## src/rtl/spram_arb_if.sv

```systemverilog
// Two-requester request/response bundle for the single-port RAM arbiter.
// Master drives the requests; slave returns Ready and one-cycle-latency read data.
interface spram_arb_if #(
  parameter int DW = 32,
  parameter int AW = 9
) ();
  logic          R0_Valid;
  logic          R0_Ready;
  logic          R0_We;
  logic [AW-1:0] R0_Addr;
  logic [DW-1:0] R0_Wdata;
  logic          R0_RspValid;
  logic [DW-1:0] R0_RspData;

  logic          R1_Valid;
  logic          R1_Ready;
  logic          R1_We;
  logic [AW-1:0] R1_Addr;
  logic [DW-1:0] R1_Wdata;
  logic          R1_RspValid;
  logic [DW-1:0] R1_RspData;

  modport master (
    output R0_Valid, R0_We, R0_Addr, R0_Wdata,
    output R1_Valid, R1_We, R1_Addr, R1_Wdata,
    input  R0_Ready, R0_RspValid, R0_RspData,
    input  R1_Ready, R1_RspValid, R1_RspData
  );

  modport slave (
    input  R0_Valid, R0_We, R0_Addr, R0_Wdata,
    input  R1_Valid, R1_We, R1_Addr, R1_Wdata,
    output R0_Ready, R0_RspValid, R0_RspData,
    output R1_Ready, R1_RspValid, R1_RspData
  );
endinterface

```

## src/rtl/spram_arb.sv

```systemverilog
// Clears a single-port RAM after reset, then round-robin arbitrates two requesters onto it.
// Grant is combinational (Ready = grant); read response one cycle after transfer; no Ready until clear completes.
module spram_arb #(
  parameter int DW        = 32,
  parameter int AW        = 9,
  parameter int RAM_DEPTH = 1 << AW
) (
  input  logic          Clk,
  input  logic          Rst_n,
  output logic          Init_Done,
  spram_arb_if.slave    bus,
  output logic          Csb0,
  output logic          Web0,
  output logic [AW-1:0] ADDR0,
  output logic [DW-1:0] DIN0,
  input  logic [DW-1:0] DOUT0
);

  typedef enum logic [1:0] {BOOT, INIT, RUN} state_t;

  localparam logic [AW-1:0] LAST_ADDR = AW'(RAM_DEPTH - 1);

  state_t        state_q, state_d;
  logic [AW-1:0] cnt_q, cnt_d;
  logic          done_q, done_d;
  logic          last_q, last_d;
  logic          rsp0_q, rsp0_d;
  logic          rsp1_q, rsp1_d;
  logic          gnt0, gnt1;

  always_ff @(posedge Clk or negedge Rst_n) begin
    if (!Rst_n) begin
      state_q <= BOOT;
      cnt_q   <= '0;
      done_q  <= 1'b0;
      last_q  <= 1'b1;
      rsp0_q  <= 1'b0;
      rsp1_q  <= 1'b0;
    end else begin
      state_q <= state_d;
      cnt_q   <= cnt_d;
      done_q  <= done_d;
      last_q  <= last_d;
      rsp0_q  <= rsp0_d;
      rsp1_q  <= rsp1_d;
    end
  end

  always_comb begin
    state_d = state_q;
    cnt_d   = cnt_q;
    done_d  = done_q;
    last_d  = last_q;
    gnt0    = 1'b0;
    gnt1    = 1'b0;
    Csb0    = 1'b1;
    Web0    = 1'b1;
    ADDR0   = '0;
    DIN0    = '0;

    case (state_q)
      BOOT: begin
        state_d = INIT;
        cnt_d   = '0;
      end
      INIT: begin
        Csb0  = 1'b0;
        Web0  = 1'b0;
        ADDR0 = cnt_q;
        cnt_d = cnt_q + 1'b1;
        if (cnt_q == LAST_ADDR) begin
          state_d = RUN;
          done_d  = 1'b1;
        end
      end
      RUN: begin
        // On a tie the requester that did not win last time gets the slot.
        gnt0 = bus.R0_Valid & (~bus.R1_Valid | last_q);
        gnt1 = bus.R1_Valid & ~gnt0;
        if (gnt0) begin
          Csb0   = 1'b0;
          Web0   = ~bus.R0_We;
          ADDR0  = bus.R0_Addr;
          DIN0   = bus.R0_Wdata;
          last_d = 1'b0;
        end else if (gnt1) begin
          Csb0   = 1'b0;
          Web0   = ~bus.R1_We;
          ADDR0  = bus.R1_Addr;
          DIN0   = bus.R1_Wdata;
          last_d = 1'b1;
        end
      end
      default: state_d = BOOT;
    endcase

    rsp0_d = gnt0 & ~bus.R0_We;
    rsp1_d = gnt1 & ~bus.R1_We;
  end

  assign Init_Done       = done_q;
  assign bus.R0_Ready    = gnt0;
  assign bus.R1_Ready    = gnt1;
  assign bus.R0_RspValid = rsp0_q;
  assign bus.R1_RspValid = rsp1_q;
  assign bus.R0_RspData  = DOUT0;
  assign bus.R1_RspData  = DOUT0;

endmodule

```

## src/flat_wrapper.sv

```systemverilog
// flat-port wrapper written by rule: the top's interface ports become plain ports
module spram_arb_flat 
#(
  parameter int DW        = 32,
  parameter int AW        = 9,
  parameter int RAM_DEPTH = 1 << AW
)
  (Clk, Rst_n, Init_Done, Csb0, Web0, ADDR0, DIN0, DOUT0, bus_R0_Valid, bus_R0_We, bus_R0_Addr, bus_R0_Wdata, bus_R1_Valid, bus_R1_We, bus_R1_Addr, bus_R1_Wdata, bus_R0_Ready, bus_R0_RspValid, bus_R0_RspData, bus_R1_Ready, bus_R1_RspValid, bus_R1_RspData);
  spram_arb_if #(.DW(DW), .AW(AW)) bus_i ();
  input  logic Clk;
  input  logic Rst_n;
  output logic Init_Done;
  output logic Csb0;
  output logic Web0;
  output logic [AW-1:0] ADDR0;
  output logic [DW-1:0] DIN0;
  input  logic [DW-1:0] DOUT0;
  input wire logic [$bits(bus_i.R0_Valid)-1:0] bus_R0_Valid;
  input wire logic [$bits(bus_i.R0_We)-1:0] bus_R0_We;
  input wire logic [$bits(bus_i.R0_Addr)-1:0] bus_R0_Addr;
  input wire logic [$bits(bus_i.R0_Wdata)-1:0] bus_R0_Wdata;
  input wire logic [$bits(bus_i.R1_Valid)-1:0] bus_R1_Valid;
  input wire logic [$bits(bus_i.R1_We)-1:0] bus_R1_We;
  input wire logic [$bits(bus_i.R1_Addr)-1:0] bus_R1_Addr;
  input wire logic [$bits(bus_i.R1_Wdata)-1:0] bus_R1_Wdata;
  output wire logic [$bits(bus_i.R0_Ready)-1:0] bus_R0_Ready;
  output wire logic [$bits(bus_i.R0_RspValid)-1:0] bus_R0_RspValid;
  output wire logic [$bits(bus_i.R0_RspData)-1:0] bus_R0_RspData;
  output wire logic [$bits(bus_i.R1_Ready)-1:0] bus_R1_Ready;
  output wire logic [$bits(bus_i.R1_RspValid)-1:0] bus_R1_RspValid;
  output wire logic [$bits(bus_i.R1_RspData)-1:0] bus_R1_RspData;
  assign bus_i.R0_Valid = bus_R0_Valid;
  assign bus_i.R0_We = bus_R0_We;
  assign bus_i.R0_Addr = bus_R0_Addr;
  assign bus_i.R0_Wdata = bus_R0_Wdata;
  assign bus_i.R1_Valid = bus_R1_Valid;
  assign bus_i.R1_We = bus_R1_We;
  assign bus_i.R1_Addr = bus_R1_Addr;
  assign bus_i.R1_Wdata = bus_R1_Wdata;
  assign bus_R0_Ready = bus_i.R0_Ready;
  assign bus_R0_RspValid = bus_i.R0_RspValid;
  assign bus_R0_RspData = bus_i.R0_RspData;
  assign bus_R1_Ready = bus_i.R1_Ready;
  assign bus_R1_RspValid = bus_i.R1_RspValid;
  assign bus_R1_RspData = bus_i.R1_RspData;
  spram_arb #(.DW(DW), .AW(AW), .RAM_DEPTH(RAM_DEPTH)) u_core (.Clk(Clk), .Rst_n(Rst_n), .Init_Done(Init_Done), .bus(bus_i), .Csb0(Csb0), .Web0(Web0), .ADDR0(ADDR0), .DIN0(DIN0), .DOUT0(DOUT0));
endmodule
```

## config.mk

```make
export PLATFORM = asap7
export DESIGN_NAME = spram_arb_flat
export DESIGN_NICKNAME = d
export VERILOG_FILES = /design/src/rtl/spram_arb_if.sv /design/src/rtl/spram_arb.sv /design/src/flat_wrapper.sv
export SDC_FILE = /design/constraint.sdc
export NUM_CORES = 1
export LEC_CHECK = 0
export ABC_CLOCK_PERIOD_IN_PS = 820
export BUFFER_PORTS_ARGS = -buffer_cell BUFx2_ASAP7_75t_R
export CORE_MARGIN = 1
export CORE_UTILIZATION = 35
export CORNER = WC
export CTS_CLUSTER_DIAMETER = 20
export DETAILED_ROUTE_END_ITERATION = 8
export GPL_ROUTABILITY_DRIVEN = 1
export HOLD_SLACK_MARGIN = 3.0
export PLACE_DENSITY = 0.85
export SLEW_MARGIN = 20
export SYNTH_ARGS = -nofsm -noshare
export SYNTH_HDL_FRONTEND = slang
export SYNTH_SLANG_ARGS = --single-unit
```

## constraint.sdc

```tcl
# times in ps, capacitances in fF
create_clock -name Clk -period 820 [get_ports Clk]
set_clock_uncertainty 20 [all_clocks]
set_input_delay 164 -clock Clk [delete_from_list [all_inputs] [get_ports Clk]]
set_output_delay 164 -clock Clk [all_outputs]
set_load 3 [all_outputs]
```

* Word-level counts from Yosys, hierarchy flattened
Cells that the tools add are included.
** Operators by class
- Add/subtract/negate cells :: 1
- Eq/ne operators :: 4
- Multiplexer cells :: 19
- Bitwise logic cells :: 10
- Reduce and logical (&&, ||, !) cells :: 6
** Operator list (number)
- $mux 32 :: 3
- $pmux 9 s2 :: 2
- $mux 9 :: 2
- $add 9x1->9 const B :: 1
- $eq 9x9->1 const B :: 1
- $mux 1 :: 8
- $pmux 2 s3 :: 1
- $reduce_and 2->1 :: 3
- $not 1->1 :: 5
- $and 1x1->1 :: 4
- $pmux 1 s2 :: 2
- $reduce_bool 2->1 :: 2
- $eq 2x1->1 const B :: 1
- $eq 2x2->1 const B :: 1
- $logic_not 2->1 :: 1
- $mux 2 :: 1
- $ne 2x1->1 const B :: 1
- $or 1x1->1 :: 1
** Word-level totals
- Register bits after elaboration :: 15
- Input bits :: 120
- Output and inout bits :: 112
- Word-level logic and storage cells :: 46

* Longest topological paths before layout
Gate-level depths: netlist of the first run.
- Depth after elaboration :: 8
- Depth in mapped cells :: 7
- Gate-level depth less buffers :: 4

* Least setup slack after synthesis of the first run
Ideal clock, no wire load.
- Kind :: in2out
- Start point :: in bus_R0_Valid
- End point :: out ADDR0[0]
- Arrival :: 379.1 ps
- Path slack :: 256.9 ps
- Stages on the path :: 5
- Cells stage by stage :: INVx1 -> OR3x1 -> AOI21x1 -> BUFx3 -> AO221x1
** Between the ends
- Cells in the longest elaborated chain, start to end :: 6
** Ends and longest elaborated chain
- start: declaration :: line flat_wrapper.sv:18 : input wire logic [$bits(bus_i.R0_Valid)-1:0] bus_R0_Valid;
- $and 1x1->1 (*) :: line spram_arb.sv:78 : gnt0 = bus.R0_Valid & (~bus.R1_Valid | last_q);
- $not 1->1 :: line spram_arb.sv:79 : gnt1 = bus.R1_Valid & ~gnt0;
- $and 1x1->1 :: line spram_arb.sv:79
- $mux 9 :: line spram_arb.sv:86 : end else if (gnt1) begin
- $mux 9 (*) :: line spram_arb.sv:80 : if (gnt0) begin
- $pmux 9 s2 (*) :: line spram_arb.sv:61 : case (state_q)
- end: declaration :: line flat_wrapper.sv:15 : output logic [AW-1:0] ADDR0;
Mark *: on every way between the ends. The rest lies on a longest branch, timed or not.

* Final worst setup path of the first run
- Start point :: reg u_core.state_q[0]
- End point :: out Web0
** Between the ends
- Cells in the longest elaborated chain, start to end :: 2
** Ends and longest elaborated chain
- start: declaration :: line spram_arb.sv:23 : state_t state_q, state_d;
- start signal: assignment :: line spram_arb.sv:40 : state_q <= state_d;
- $eq 2x2->1 / $eq 2x1->1 (equally long branches) :: line spram_arb.sv:61
- $pmux 1 s2 (*) :: line spram_arb.sv:61
- end: declaration :: line flat_wrapper.sv:14 : output logic Web0;
Marks and branches as above.

==> flow_metrics.py, run 1 <==
metrics = {
    "critical_path": {
        "r2r-start": "u_core.state_q[0]",
        "worst_setup_path_endpoint": "Web0",
        "crit_type": "reg -> out",
        "cell_count_of_the_worst_reg_to_reg_path": 5,
        "worst-r2r-setup-slack_ps": 326,
        "critical_path_peak_fanout": 25,
        "timing.critical_path.arrival_ps": 561,
        "largest_incremental_delay_on_the_critical_path_ps": 141,
        "rr_endpoint": "u_core.bus.R0_RspValid",
        "worst_path_max_delay_cell": "DFFASRHQNx1_ASAP7_75t_R",
        "cp_data_required_time_ps": 636,
        "timing.critical_path.from": "u_core.state_q[0]",
        "timing.critical_path.to_type": "output pin",
        "crit_path_cell_chain": "INVx3 > OR3x1 > AOI21x1 > BUFx6f > AOI221x1 > BUFx2",
        "cp-start-kind": "flip-flop",
    },
    "timing": {
        "finalWorstPathRequiredPeriod_ps": 745,
        "slew-limit-headroom_pct": 26.5,
        "finalMaxSlewViolations": 0,
        "fin_setup_tns_ps": 0,
        "fmax_mhz": 1340,
        "timing.final.setup_violations": 0,
        "grt_setup_unrepaired": "no",
        "layout_worst_path_cycle_share_pct": 90.8,
        "least_margin_pin_slew_ps": 235,
        "timing.final.hold_violations": 0,
    },
    "detailed_routing": {
        "routed_wl_um": 690,
        "avgRoutedWirePerCell_um": 2.02,
        "route.vias.total": 2230,
        "first_pass_iters": 3,
        "route.detailed.drc": 0,
        "ant_nets": 0,
        "vias_per_cell": 6.52,
        "drt_iter0_markers": 60,
    },
    "final_layout": {
        "seq_area_sq_um": 5.69,
        "drive_above_1_share_pct": 66.0,
        "syn_to_final_growth_pct": 26.3,
        "final_design_area_no_fill_sq_um": 30.8,
        "multi_input_area_sq_um": 11.4,
        "fin_nets": 403,
        "filler_cell_count": 357,
        "diodes": 0,
        "final_core_utilization_pct": 45.7,
        "count_of_non_filler_cells_in_the_finished_layout": 342,
    },
    "floorplan": {
        "die_y_um": 10.3,
        "effective_utilization_at_floorplan_pct": 36.2,
        "design.portCount": 232,
        "dieArea_sq_um": 107,
        "chip_width_um": 10.3,
        "row_count": 30,
        "core-area_sq_um": 67.4,
    },
    "placed_design": {
        "placed_cells_incl_taps": 338,
        "io_buf_count": 135,
        "place_area_sq_um": 30.5,
        "gp_congestion": 0.518,
        "dp_hpwl_um": 574,
    },
    "grt": {
        "grt_pass1_vias": 2132,
        "global_route_wire_length_before_repair_um": 1060,
        "gr-usage-all-layers_pct": 7.59,
        "grt_start_max_net_pins": 46,
        "global_route.overflow_total": 0,
    },
    "cts": {
        "clk-insertion-delay-late_ps": 65,
        "cts.sink_count": 15,
        "cts_root_buffer": "BUFx2_ASAP7_75t_R",
        "cts-htree-levels": 1,
        "tritoncts.num_buffers": 3,
        "tritoncts_clock_tree": "done",
        "post_cts_resized": 0,
        "cts_hold_repair.buffers": 0,
        "cts_post_setup_buffers_inserted": 0,
        "clockBufferDepth": 2,
        "path_clk_slew_ps": 40,
    },
    "synthesis": {
        "ys_seq_elements": 15,
        "yosysWarnings": 1,
        "syn_avg_cell_area_sq_um": 0.119,
        "synth.cell_area_sq_um": 24.4,
        "synth.yosys.seq_area_share_pct": 23.3,
        "yosysUniqueCellTypes": 30,
        "netlist_top_cells_area": "DFFASRHQNx1_ASAP7_75t_R, BUFx2_ASAP7_75t_R, AO22x2_ASAP7_75t_R",
        "synthDominantAreaCellType": "DFFASRHQNx1_ASAP7_75t_R",
        "synthDominantCellAreaShare_pct": 23.3,
        "synth_cells": 204,
    },
    "power_and_ir_drop": {
        "power.ir.vdd_worst_mv": 0.362,
        "power.sequential.fraction_pct": 38.9,
        "p_sw_share_pct": 28.7,
        "power_frac_clock_pct": 35.2,
        "power.combinational.fraction_pct": 25.9,
        "p_leak_nw": 450,
        "intPower_uw": 18.3,
        "power.density_nw_per_um2": 856,
        "power.switching_uw": 7.57,
    },
    "outcome": {
        "outcome": "finished clean",
    },
    "min_path": {
        "worst_hold_path.num_cells": 1,
        "path_class_of_the_lowest_slack_min_delay_path": "reg -> reg",
    },
    "run": {
        "drv.max_cap_violation_count": 0,
    },
}
==> per-layer routing <==
metal / track usage [%] / wire, um / vias to the layer above
M1: - / - / 804
M2: 16.7 / 257 / 1087
M3: 12.8 / 268 / 187
M4: 4.15 / 101 / 104
M5: 3.23 / 55 / 48
M6: 1.20 / 8 / 0
M7: 0 / 0 / -
==> area by class of cell <==
| cell class | instances | area share (%) |
|---|---|---|
| clock buffer | 4 | 0.947 |
| inverter | 17 | 2.84 |
| multi-input combinational | 93 | 37.0 |
| sequential | 15 | 18.5 |
| tap | 60 | 5.68 |
| tie | 15 | 2.13 |
| timing repair buffer | 138 | 32.9 |
==> metrics by stage <==
step                      setup WS, ps  power [mW]  hold WS, ps
after floorplan                    257      0.0193         58.2
after global placement             146      0.0173         61.0
after detailed placement           139      0.0174         63.1
after CTS                         71.8      0.0263         62.8
after global routing              43.9      0.0273         64.9
final                             75.1      0.0263         61.8
==> worst min-delay path by stage <==
| stage | startpoint | end | slack (ps) |
|---|---|---|---|
| final | u_core.Init_Done | u_core.Init_Done | 62 |
| after floorplan | u_core.Init_Done | u_core.Init_Done | 58 |
| after CTS | u_core.Init_Done | u_core.Init_Done | 63 |
| after global placement | u_core.Init_Done | u_core.Init_Done | 61 |
| after detailed placement | u_core.Init_Done | u_core.Init_Done | 63 |
| after global routing | u_core.Init_Done | u_core.Init_Done | 65 |
==> layout by cell type (no fill, tap or decap), drive strengths merged <==
cell	instances
BUF	142
AO22	32
INV	17
DFFASRHQN	15
TIEHI	15
AO21	10
OR3	8
AO222	8
OAI21	7
AND2	5
AOI21	4
NOR2	4
NAND2	3
OR4	3
AND3	2
OA211	1
AO221	1
AOI221	1
NOR3	1
AND5	1
AND4	1
OA21	1
==> Yosys cell counts (all sizes together) <==
| cell | count |
|---|---|
| NOR2 | 4 |
| AO221 | 1 |
| DFFASRHQN | 15 |
| AND2 | 5 |
| NAND2 | 3 |
| AND3 | 2 |
| AO22 | 32 |
| AOI21 | 4 |
| AND5 | 1 |
| AOI221 | 1 |
| NOR3 | 1 |
| AO222 | 8 |
| INV | 17 |
| OA211 | 1 |
| OA21 | 1 |
| OAI21 | 7 |
| OR3 | 8 |
| AO21 | 10 |
| TIEHI | 1 |
| BUF | 78 |
| OR4 | 3 |
| AND4 | 1 |
==> critical path, delay by kind of cell, from the launching register on <==
family	cells	cell delay (ps)
buffers and inverters	3	170
flip-flops	1	141
AO/OA/AOI/OAI	2	117
AND/OR/NAND/NOR	1	60
==> registers in the layout, summed over array words and instances, names as in the netlist <==
| register | cells |
|---|---|
| u_core.bus.R0_RspValid | 1 |
| u_core.cnt_q | 9 |
| u_core.last_q | 1 |
| u_core.bus.R1_RspValid | 1 |
| u_core.Init_Done | 1 |
| u_core.state_q | 2 |
==> cell families (layout without fill, tap and decap cells) <==
group	after synthesis	in the layout	synth area share, %
buffers and inverters	95	159	29.7
DFF	15	15	23.3
AOI/OAI and AO/OA	65	65	35.8
other	1	15	0.180
and+or+nand+nor	28	28	11.0
==> power groups by stage <==
stage | registers, mW | clock network, mW | logic [mW]
after floorplan | 0.0106 | 0 | 0.00867
after global placement | 0.0106 | 0 | 0.00671
after detailed placement | 0.0106 | 0 | 0.00680
after CTS | 0.0103 | 0.00925 | 0.00681
after global routing | 0.0102 | 0.00989 | 0.00714
final | 0.0103 | 0.00927 | 0.00681
(Power assumes the default switching activity.)
==> inputs of run 2 (changes only) <==
PLACE_DENSITY = 0.82   (was 0.85)
==> run 2 against run 1 <==
Effect of this change:
- maximum frequency fell by 3.6%
- cell count fell by 0.58%
- critical path depth fell by 1
- routed wire length fell by 2.5%
- sequential cell count did not move
- global-route usage fell by 0.13 points
- cell area fell by 0.57%
- worst hold slack got worse by 0.72 ps
- critical path type unchanged
==> flow_metrics.py, run 2 (synthesis gave the netlist of run 1 again) <==
metrics = {
    "outcome": {
        "outcome": "finished clean",
    },
    "power_and_ir_drop": {
        "power_frac_clock_pct": 35.1,
        "power.density_nw_per_um2": 857,
        "p_sw_share_pct": 28.5,
        "power.combinational.fraction_pct": 25.7,
        "intPower_uw": 18.3,
        "power.switching_uw": 7.46,
        "p_leak_nw": 444,
        "power.ir.vdd_worst_mv": 0.368,
        "power.sequential.fraction_pct": 39.1,
    },
    "detailed_routing": {
        "route.detailed.drc": 0,
        "drt_iter0_markers": 79,
        "route.vias.total": 2230,
        "routed_wl_um": 673,
        "dr_wl_m4_um": 94,
        "vias_per_cell": 6.56,
        "ant_nets": 0,
        "m2_length_um": 229,
        "avgRoutedWirePerCell_um": 1.98,
        "first_pass_iters": 4,
        "routed-wl-m3_um": 273,
    },
    "timing": {
        "finalHoldWorstSlack_ps": 61.1,
        "timing.final.hold_violations": 0,
        "slew-limit-headroom_pct": 29.1,
        "fmax_mhz": 1290,
        "least_margin_pin_slew_ps": 227,
        "finalMaxSlewViolations": 0,
        "timing.final.setup_violations": 0,
        "fin_setup_tns_ps": 0,
        "grt_setup_unrepaired": "no",
        "finalWorstPathRequiredPeriod_ps": 772,
        "layout_worst_path_cycle_share_pct": 94.2,
    },
    "cts": {
        "tritoncts_clock_tree": "done",
        "cts_root_buffer": "BUFx2_ASAP7_75t_R",
        "clockBufferDepth": 2,
        "cts-htree-levels": 1,
        "clk-insertion-delay-late_ps": 63,
        "path_clk_slew_ps": 42,
        "post_cts_resized": 0,
        "cts_post_setup_buffers_inserted": 0,
        "cts.sink_count": 15,
        "tritoncts.num_buffers": 3,
        "cts_hold_repair.buffers": 0,
    },
    "grt": {
        "gr-usage-all-layers_pct": 7.46,
        "global_route.overflow_total": 0,
        "grt_pass1_vias": 2021,
        "grt_start_max_net_pins": 46,
        "global_route_wire_length_before_repair_um": 1040,
    },
    "final_layout": {
        "filler_cell_count": 355,
        "count_of_non_filler_cells_in_the_finished_layout": 340,
        "top_register": "u_core.cnt_q",
        "final_core_utilization_pct": 45.4,
        "layout_top_registers": "u_core.cnt_q x9, u_core.state_q x2",
        "drive_above_1_share_pct": 65.7,
        "layout.cells.most_common_list": "BUFx2_ASAP7_75t_R, AO22x2_ASAP7_75t_R, INVx1_ASAP7_75t_R, DFFASRHQNx1_ASAP7_75t_R, TIEHIx1_ASAP7_75t_R",
        "syn_to_final_growth_pct": 25.6,
        "layout.cells.most_common": "BUFx2_ASAP7_75t_R",
        "largest_reg_flops": 9,
        "diodes": 0,
        "fin_nets": 401,
    },
    "min_path": {
        "worst_hold_path.num_cells": 1,
        "hold_start": "u_core.Init_Done",
        "worstHoldEndpoint": "u_core.Init_Done",
        "path_class_of_the_lowest_slack_min_delay_path": "reg -> reg",
    },
    "critical_path": {
        "timing.critical_path.to_type": "output pin",
        "r2r-start": "u_core.state_q[1]",
        "timing.critical_path.from": "u_core.state_q[1]",
        "cp_data_required_time_ps": 636,
        "crit_type": "reg -> out",
        "rr_endpoint": "u_core.bus.R0_RspValid",
        "critical_path_peak_fanout": 45,
        "cell_count_of_the_worst_reg_to_reg_path": 4,
        "timing.critical_path.arrival_ps": 588,
        "cp-start-kind": "flip-flop",
        "worst-r2r-setup-slack_ps": 324,
    },
    "placed_design": {
        "gp_congestion": 0.523,
        "dp_hpwl_um": 563,
        "placed_cells_incl_taps": 336,
        "io_buf_count": 135,
    },
    "floorplan": {
        "core-area_sq_um": 67.4,
        "dieArea_sq_um": 107,
        "design.portCount": 232,
        "die_y_um": 10.3,
        "row_count": 30,
        "chip_width_um": 10.3,
        "effective_utilization_at_floorplan_pct": 36.2,
    },
    "run": {
        "drv.max_cap_violation_count": 0,
    },
}
[run 2: through the flow]
stage | total power, mW | setup WS, ps | instance area (sq um)
2_1_floorplan | 0.0193 | 257 | 25.0
6_report | 0.0262 | 47.7 | 30.6
4_1_cts | 0.0263 | 49.1 | 30.6
3_3_place_gp | 0.0173 | 133 | 30.3
3_5_place_dp | 0.0174 | 128 | 30.3
5_1_grt | 0.0272 | 26.8 | 30.6
[run 2: worst max-delay path, stage by stage, from the launching register on]
cell and delay, ps:
DFFASRHQNx1_ASAP7_75t_R 181, INVx8_ASAP7_75t_R 37, AND2x4_ASAP7_75t_R 40, OA211x2_ASAP7_75t_R 127, AO222x2_ASAP7_75t_R 89, BUFx2_ASAP7_75t_R 40
[run 2: layer usage]
layer	global-route usage [%]	up-vias	part of all wire, %
M4	3.78	126	14
M3	12.9	187	41
M7	0	-	0
M2	15.7	1081	34
M6	1.20	0	1.3
M5	3.93	36	9.8
M1	-	800	-
[run 2: power by group through the flow]
stage / registers, mW / clock network [mW] / logic (mW)
2_1_floorplan: 0.0106 / 0 / 0.00867
3_3_place_gp: 0.0106 / 0 / 0.00671
3_5_place_dp: 0.0106 / 0 / 0.00676
4_1_cts: 0.0103 / 0.00927 / 0.00677
5_1_grt: 0.0102 / 0.00986 / 0.00711
6_report: 0.0103 / 0.00922 / 0.00675
[run 2: cell type report]
| class | count | area [sq um] | area share (%) |
|---|---|---|---|
| Inverter | 17 | 0.875 | 2.86 |
| Tap cell | 60 | 1.75 | 5.72 |
| Sequential cell | 15 | 5.69 | 18.6 |
| Timing Repair Buffer | 136 | 9.96 | 32.5 |
| Tie cell | 15 | 0.656 | 2.14 |
| Clock buffer | 4 | 0.292 | 0.953 |
| Multi-Input combinational cell | 93 | 11.4 | 37.2 |
[run 2: how the worst max path moves through the flow]
| stage | slack, ps | depth (start not counted) | to |
|---|---|---|---|
| 6_report | 48 | 5 | ADDR0[2] |
| 2_1_floorplan | 257 | 5 | ADDR0[0] |
| 5_1_grt | 27 | 5 | ADDR0[2] |
| 3_3_place_gp | 133 | 5 | ADDR0[6] |
| 3_5_place_dp | 128 | 5 | ADDR0[6] |
| 4_1_cts | 49 | 5 | ADDR0[6] |
==> inputs of run 3 (changes only) <==
ABC_CLOCK_PERIOD_IN_PS = 770   (was 820)
clock period = 770 ps   (was 820 ps; I/O delays follow)
==> run 3 against run 2 <==
Effect of this change:
- count of clock-buffer cells in the layout stayed put
- sequential share of layout area barely moved
- cell count increased by 0.29%
- die area unchanged
- critical path depth increased by 1
- critical endpoint unchanged
- via count grew 0.31%
==> flow_metrics.py, run 3 (synthesis gave the netlist of run 1 again) <==
metrics = {
    "outcome": {
        "outcome": "finished clean",
    },
    "placed_design": {
        "dp_hpwl_um": 570,
        "post-place-ws_ps": 114,
        "gp_congestion": 0.505,
        "place_area_sq_um": 30.4,
        "io_buf_count": 135,
    },
    "floorplan": {
        "core-area_sq_um": 67.4,
        "chip_width_um": 10.3,
        "effective_utilization_at_floorplan_pct": 36.2,
        "design.portCount": 232,
        "row_count": 30,
        "dieArea_sq_um": 107,
        "die_y_um": 10.3,
    },
    "timing": {
        "layout_worst_path_cycle_share_pct": 95.3,
        "fin_setup_tns_ps": 0,
        "fmax_mhz": 1360,
        "timing.final.setup_violations": 0,
        "fin_ws_ps": 36.6,
        "grt_setup_unrepaired": "no",
        "finalMaxSlewViolations": 0,
        "slew-limit-headroom_pct": 29.0,
        "timing.final.hold_violations": 0,
        "finalWorstPathRequiredPeriod_ps": 733,
        "least_margin_pin_slew_ps": 227,
    },
    "critical_path": {
        "cp-start-kind": "flip-flop",
        "timing.critical_path.to_type": "output pin",
        "cp_data_required_time_ps": 596,
        "timing.critical_path.arrival_ps": 559,
        "crit_type": "reg -> out",
        "cell_count_of_the_worst_reg_to_reg_path": 5,
        "critical_path_peak_fanout": 37,
    },
    "detailed_routing": {
        "routed_wl_um": 686,
        "avgRoutedWirePerCell_um": 2.01,
        "route.detailed.drc": 0,
        "vias_per_cell": 6.56,
        "ant_nets": 0,
        "first_pass_iters": 3,
        "route.vias.total": 2237,
        "drt_iter0_markers": 29,
    },
    "power_and_ir_drop": {
        "power_frac_clock_pct": 35.2,
        "p_sw_share_pct": 28.7,
        "power.combinational.fraction_pct": 25.8,
        "power.sequential.fraction_pct": 39.0,
        "power.switching_uw": 8.03,
        "intPower_uw": 19.5,
        "power.ir.vdd_worst_mv": 0.349,
        "power.density_nw_per_um2": 912,
        "p_leak_nw": 446,
    },
    "final_layout": {
        "layout_top_registers": "u_core.cnt_q x9, u_core.state_q x2",
        "top_register": "u_core.cnt_q",
        "layout.cells.most_common_list": "BUFx2_ASAP7_75t_R, AO22x2_ASAP7_75t_R, INVx1_ASAP7_75t_R, DFFASRHQNx1_ASAP7_75t_R, TIEHIx1_ASAP7_75t_R",
        "layout.cells.most_common": "BUFx2_ASAP7_75t_R",
        "final_design_area_no_fill_sq_um": 30.7,
        "diodes": 0,
        "drive_above_1_share_pct": 65.8,
        "largest_reg_flops": 9,
        "syn_to_final_growth_pct": 25.9,
        "filler_cell_count": 354,
        "fin_nets": 402,
    },
    "grt": {
        "global_route.overflow_total": 0,
        "grt_start_max_net_pins": 46,
        "grt_pass1_vias": 2061,
        "global_route_wire_length_before_repair_um": 1050,
        "gr-usage-all-layers_pct": 7.52,
    },
    "cts": {
        "cts_hold_repair.buffers": 0,
        "path_clk_slew_ps": 42,
        "clockBufferDepth": 2,
        "tritoncts.num_buffers": 3,
        "cts-htree-levels": 1,
        "cts.sink_count": 15,
        "tritoncts_clock_tree": "done",
        "post_cts_resized": 0,
        "cts_root_buffer": "BUFx2_ASAP7_75t_R",
        "clk-insertion-delay-late_ps": 64,
        "cts_post_setup_buffers_inserted": 0,
    },
    "run": {
        "drv.max_cap_violation_count": 0,
    },
    "min_path": {
        "worst_hold_path.num_cells": 1,
        "path_class_of_the_lowest_slack_min_delay_path": "reg -> reg",
    },
}
## run 3: changes by cell type in the layout (fill, tap and decap cells not counted), sizes merged
cell	before	now
BUF	140	141
## run 3: layer usage
metal  track usage [%]  wire length, um
M2                15.6              236
M3                12.7              270
M4                4.08               99
M5                4.32               70
M6                1.20                9
M7                   0                0
## run 3: cell type report
cell class                      count  area, sq um  area share (%)
Multi-Input combinational cell     93         11.4            37.1
Timing Repair Buffer              137         10.0            32.7
Sequential cell                    15         5.69            18.5
Tap cell                           60         1.75            5.70
Inverter                           17        0.875            2.85
Tie cell                           15        0.656            2.14
Clock buffer                        4        0.292           0.951
## run 3: final timing paths
kind	startpoint	to	slack [ps]
max in group asynchronous	Rst_n	u_core.last_q	593
min in group asynchronous	Rst_n	u_core.cnt_q[7]	71
min	u_core.Init_Done	u_core.Init_Done	60
min reg2reg	u_core.Init_Done	u_core.Init_Done	60
max	u_core.state_q[0]	ADDR0[2]	37
max reg2reg	u_core.state_q[0]	u_core.bus.R0_RspValid	286
## run 3: stage by stage
stage | hold WS, ps | power, mW | instances | utilization [%]
floorplan | 58.2 | 0.0205 | 218 | -
global route | 65.2 | 0.0291 | 341 | 45.5
finish | 60.0 | 0.0280 | 341 | 45.5
detailed placement | 61.5 | 0.0185 | 337 | 45.1
CTS | 60.6 | 0.0282 | 341 | 45.5
global placement | 60.9 | 0.0184 | 337 | 45.1
## run 3: power groups by stage
stage	logic, mW	clock network (mW)	registers (mW)
finish	0.00721	0.00984	0.0109
global route	0.00758	0.0106	0.0109
global placement	0.00711	0	0.0113
detailed placement	0.00719	0	0.0113
CTS	0.00722	0.0100	0.0109
floorplan	0.00921	0	0.0113
## run 3: critical path, cell delays in order (launching register included)
cell,delay (ps)
DFFASRHQNx1_ASAP7_75t_R,142
INVx3_ASAP7_75t_R,46
OR3x1_ASAP7_75t_R,60
AOI21x1_ASAP7_75t_R,58
BUFx5_ASAP7_75t_R,82
AO222x2_ASAP7_75t_R,58
BUFx2_ASAP7_75t_R,36
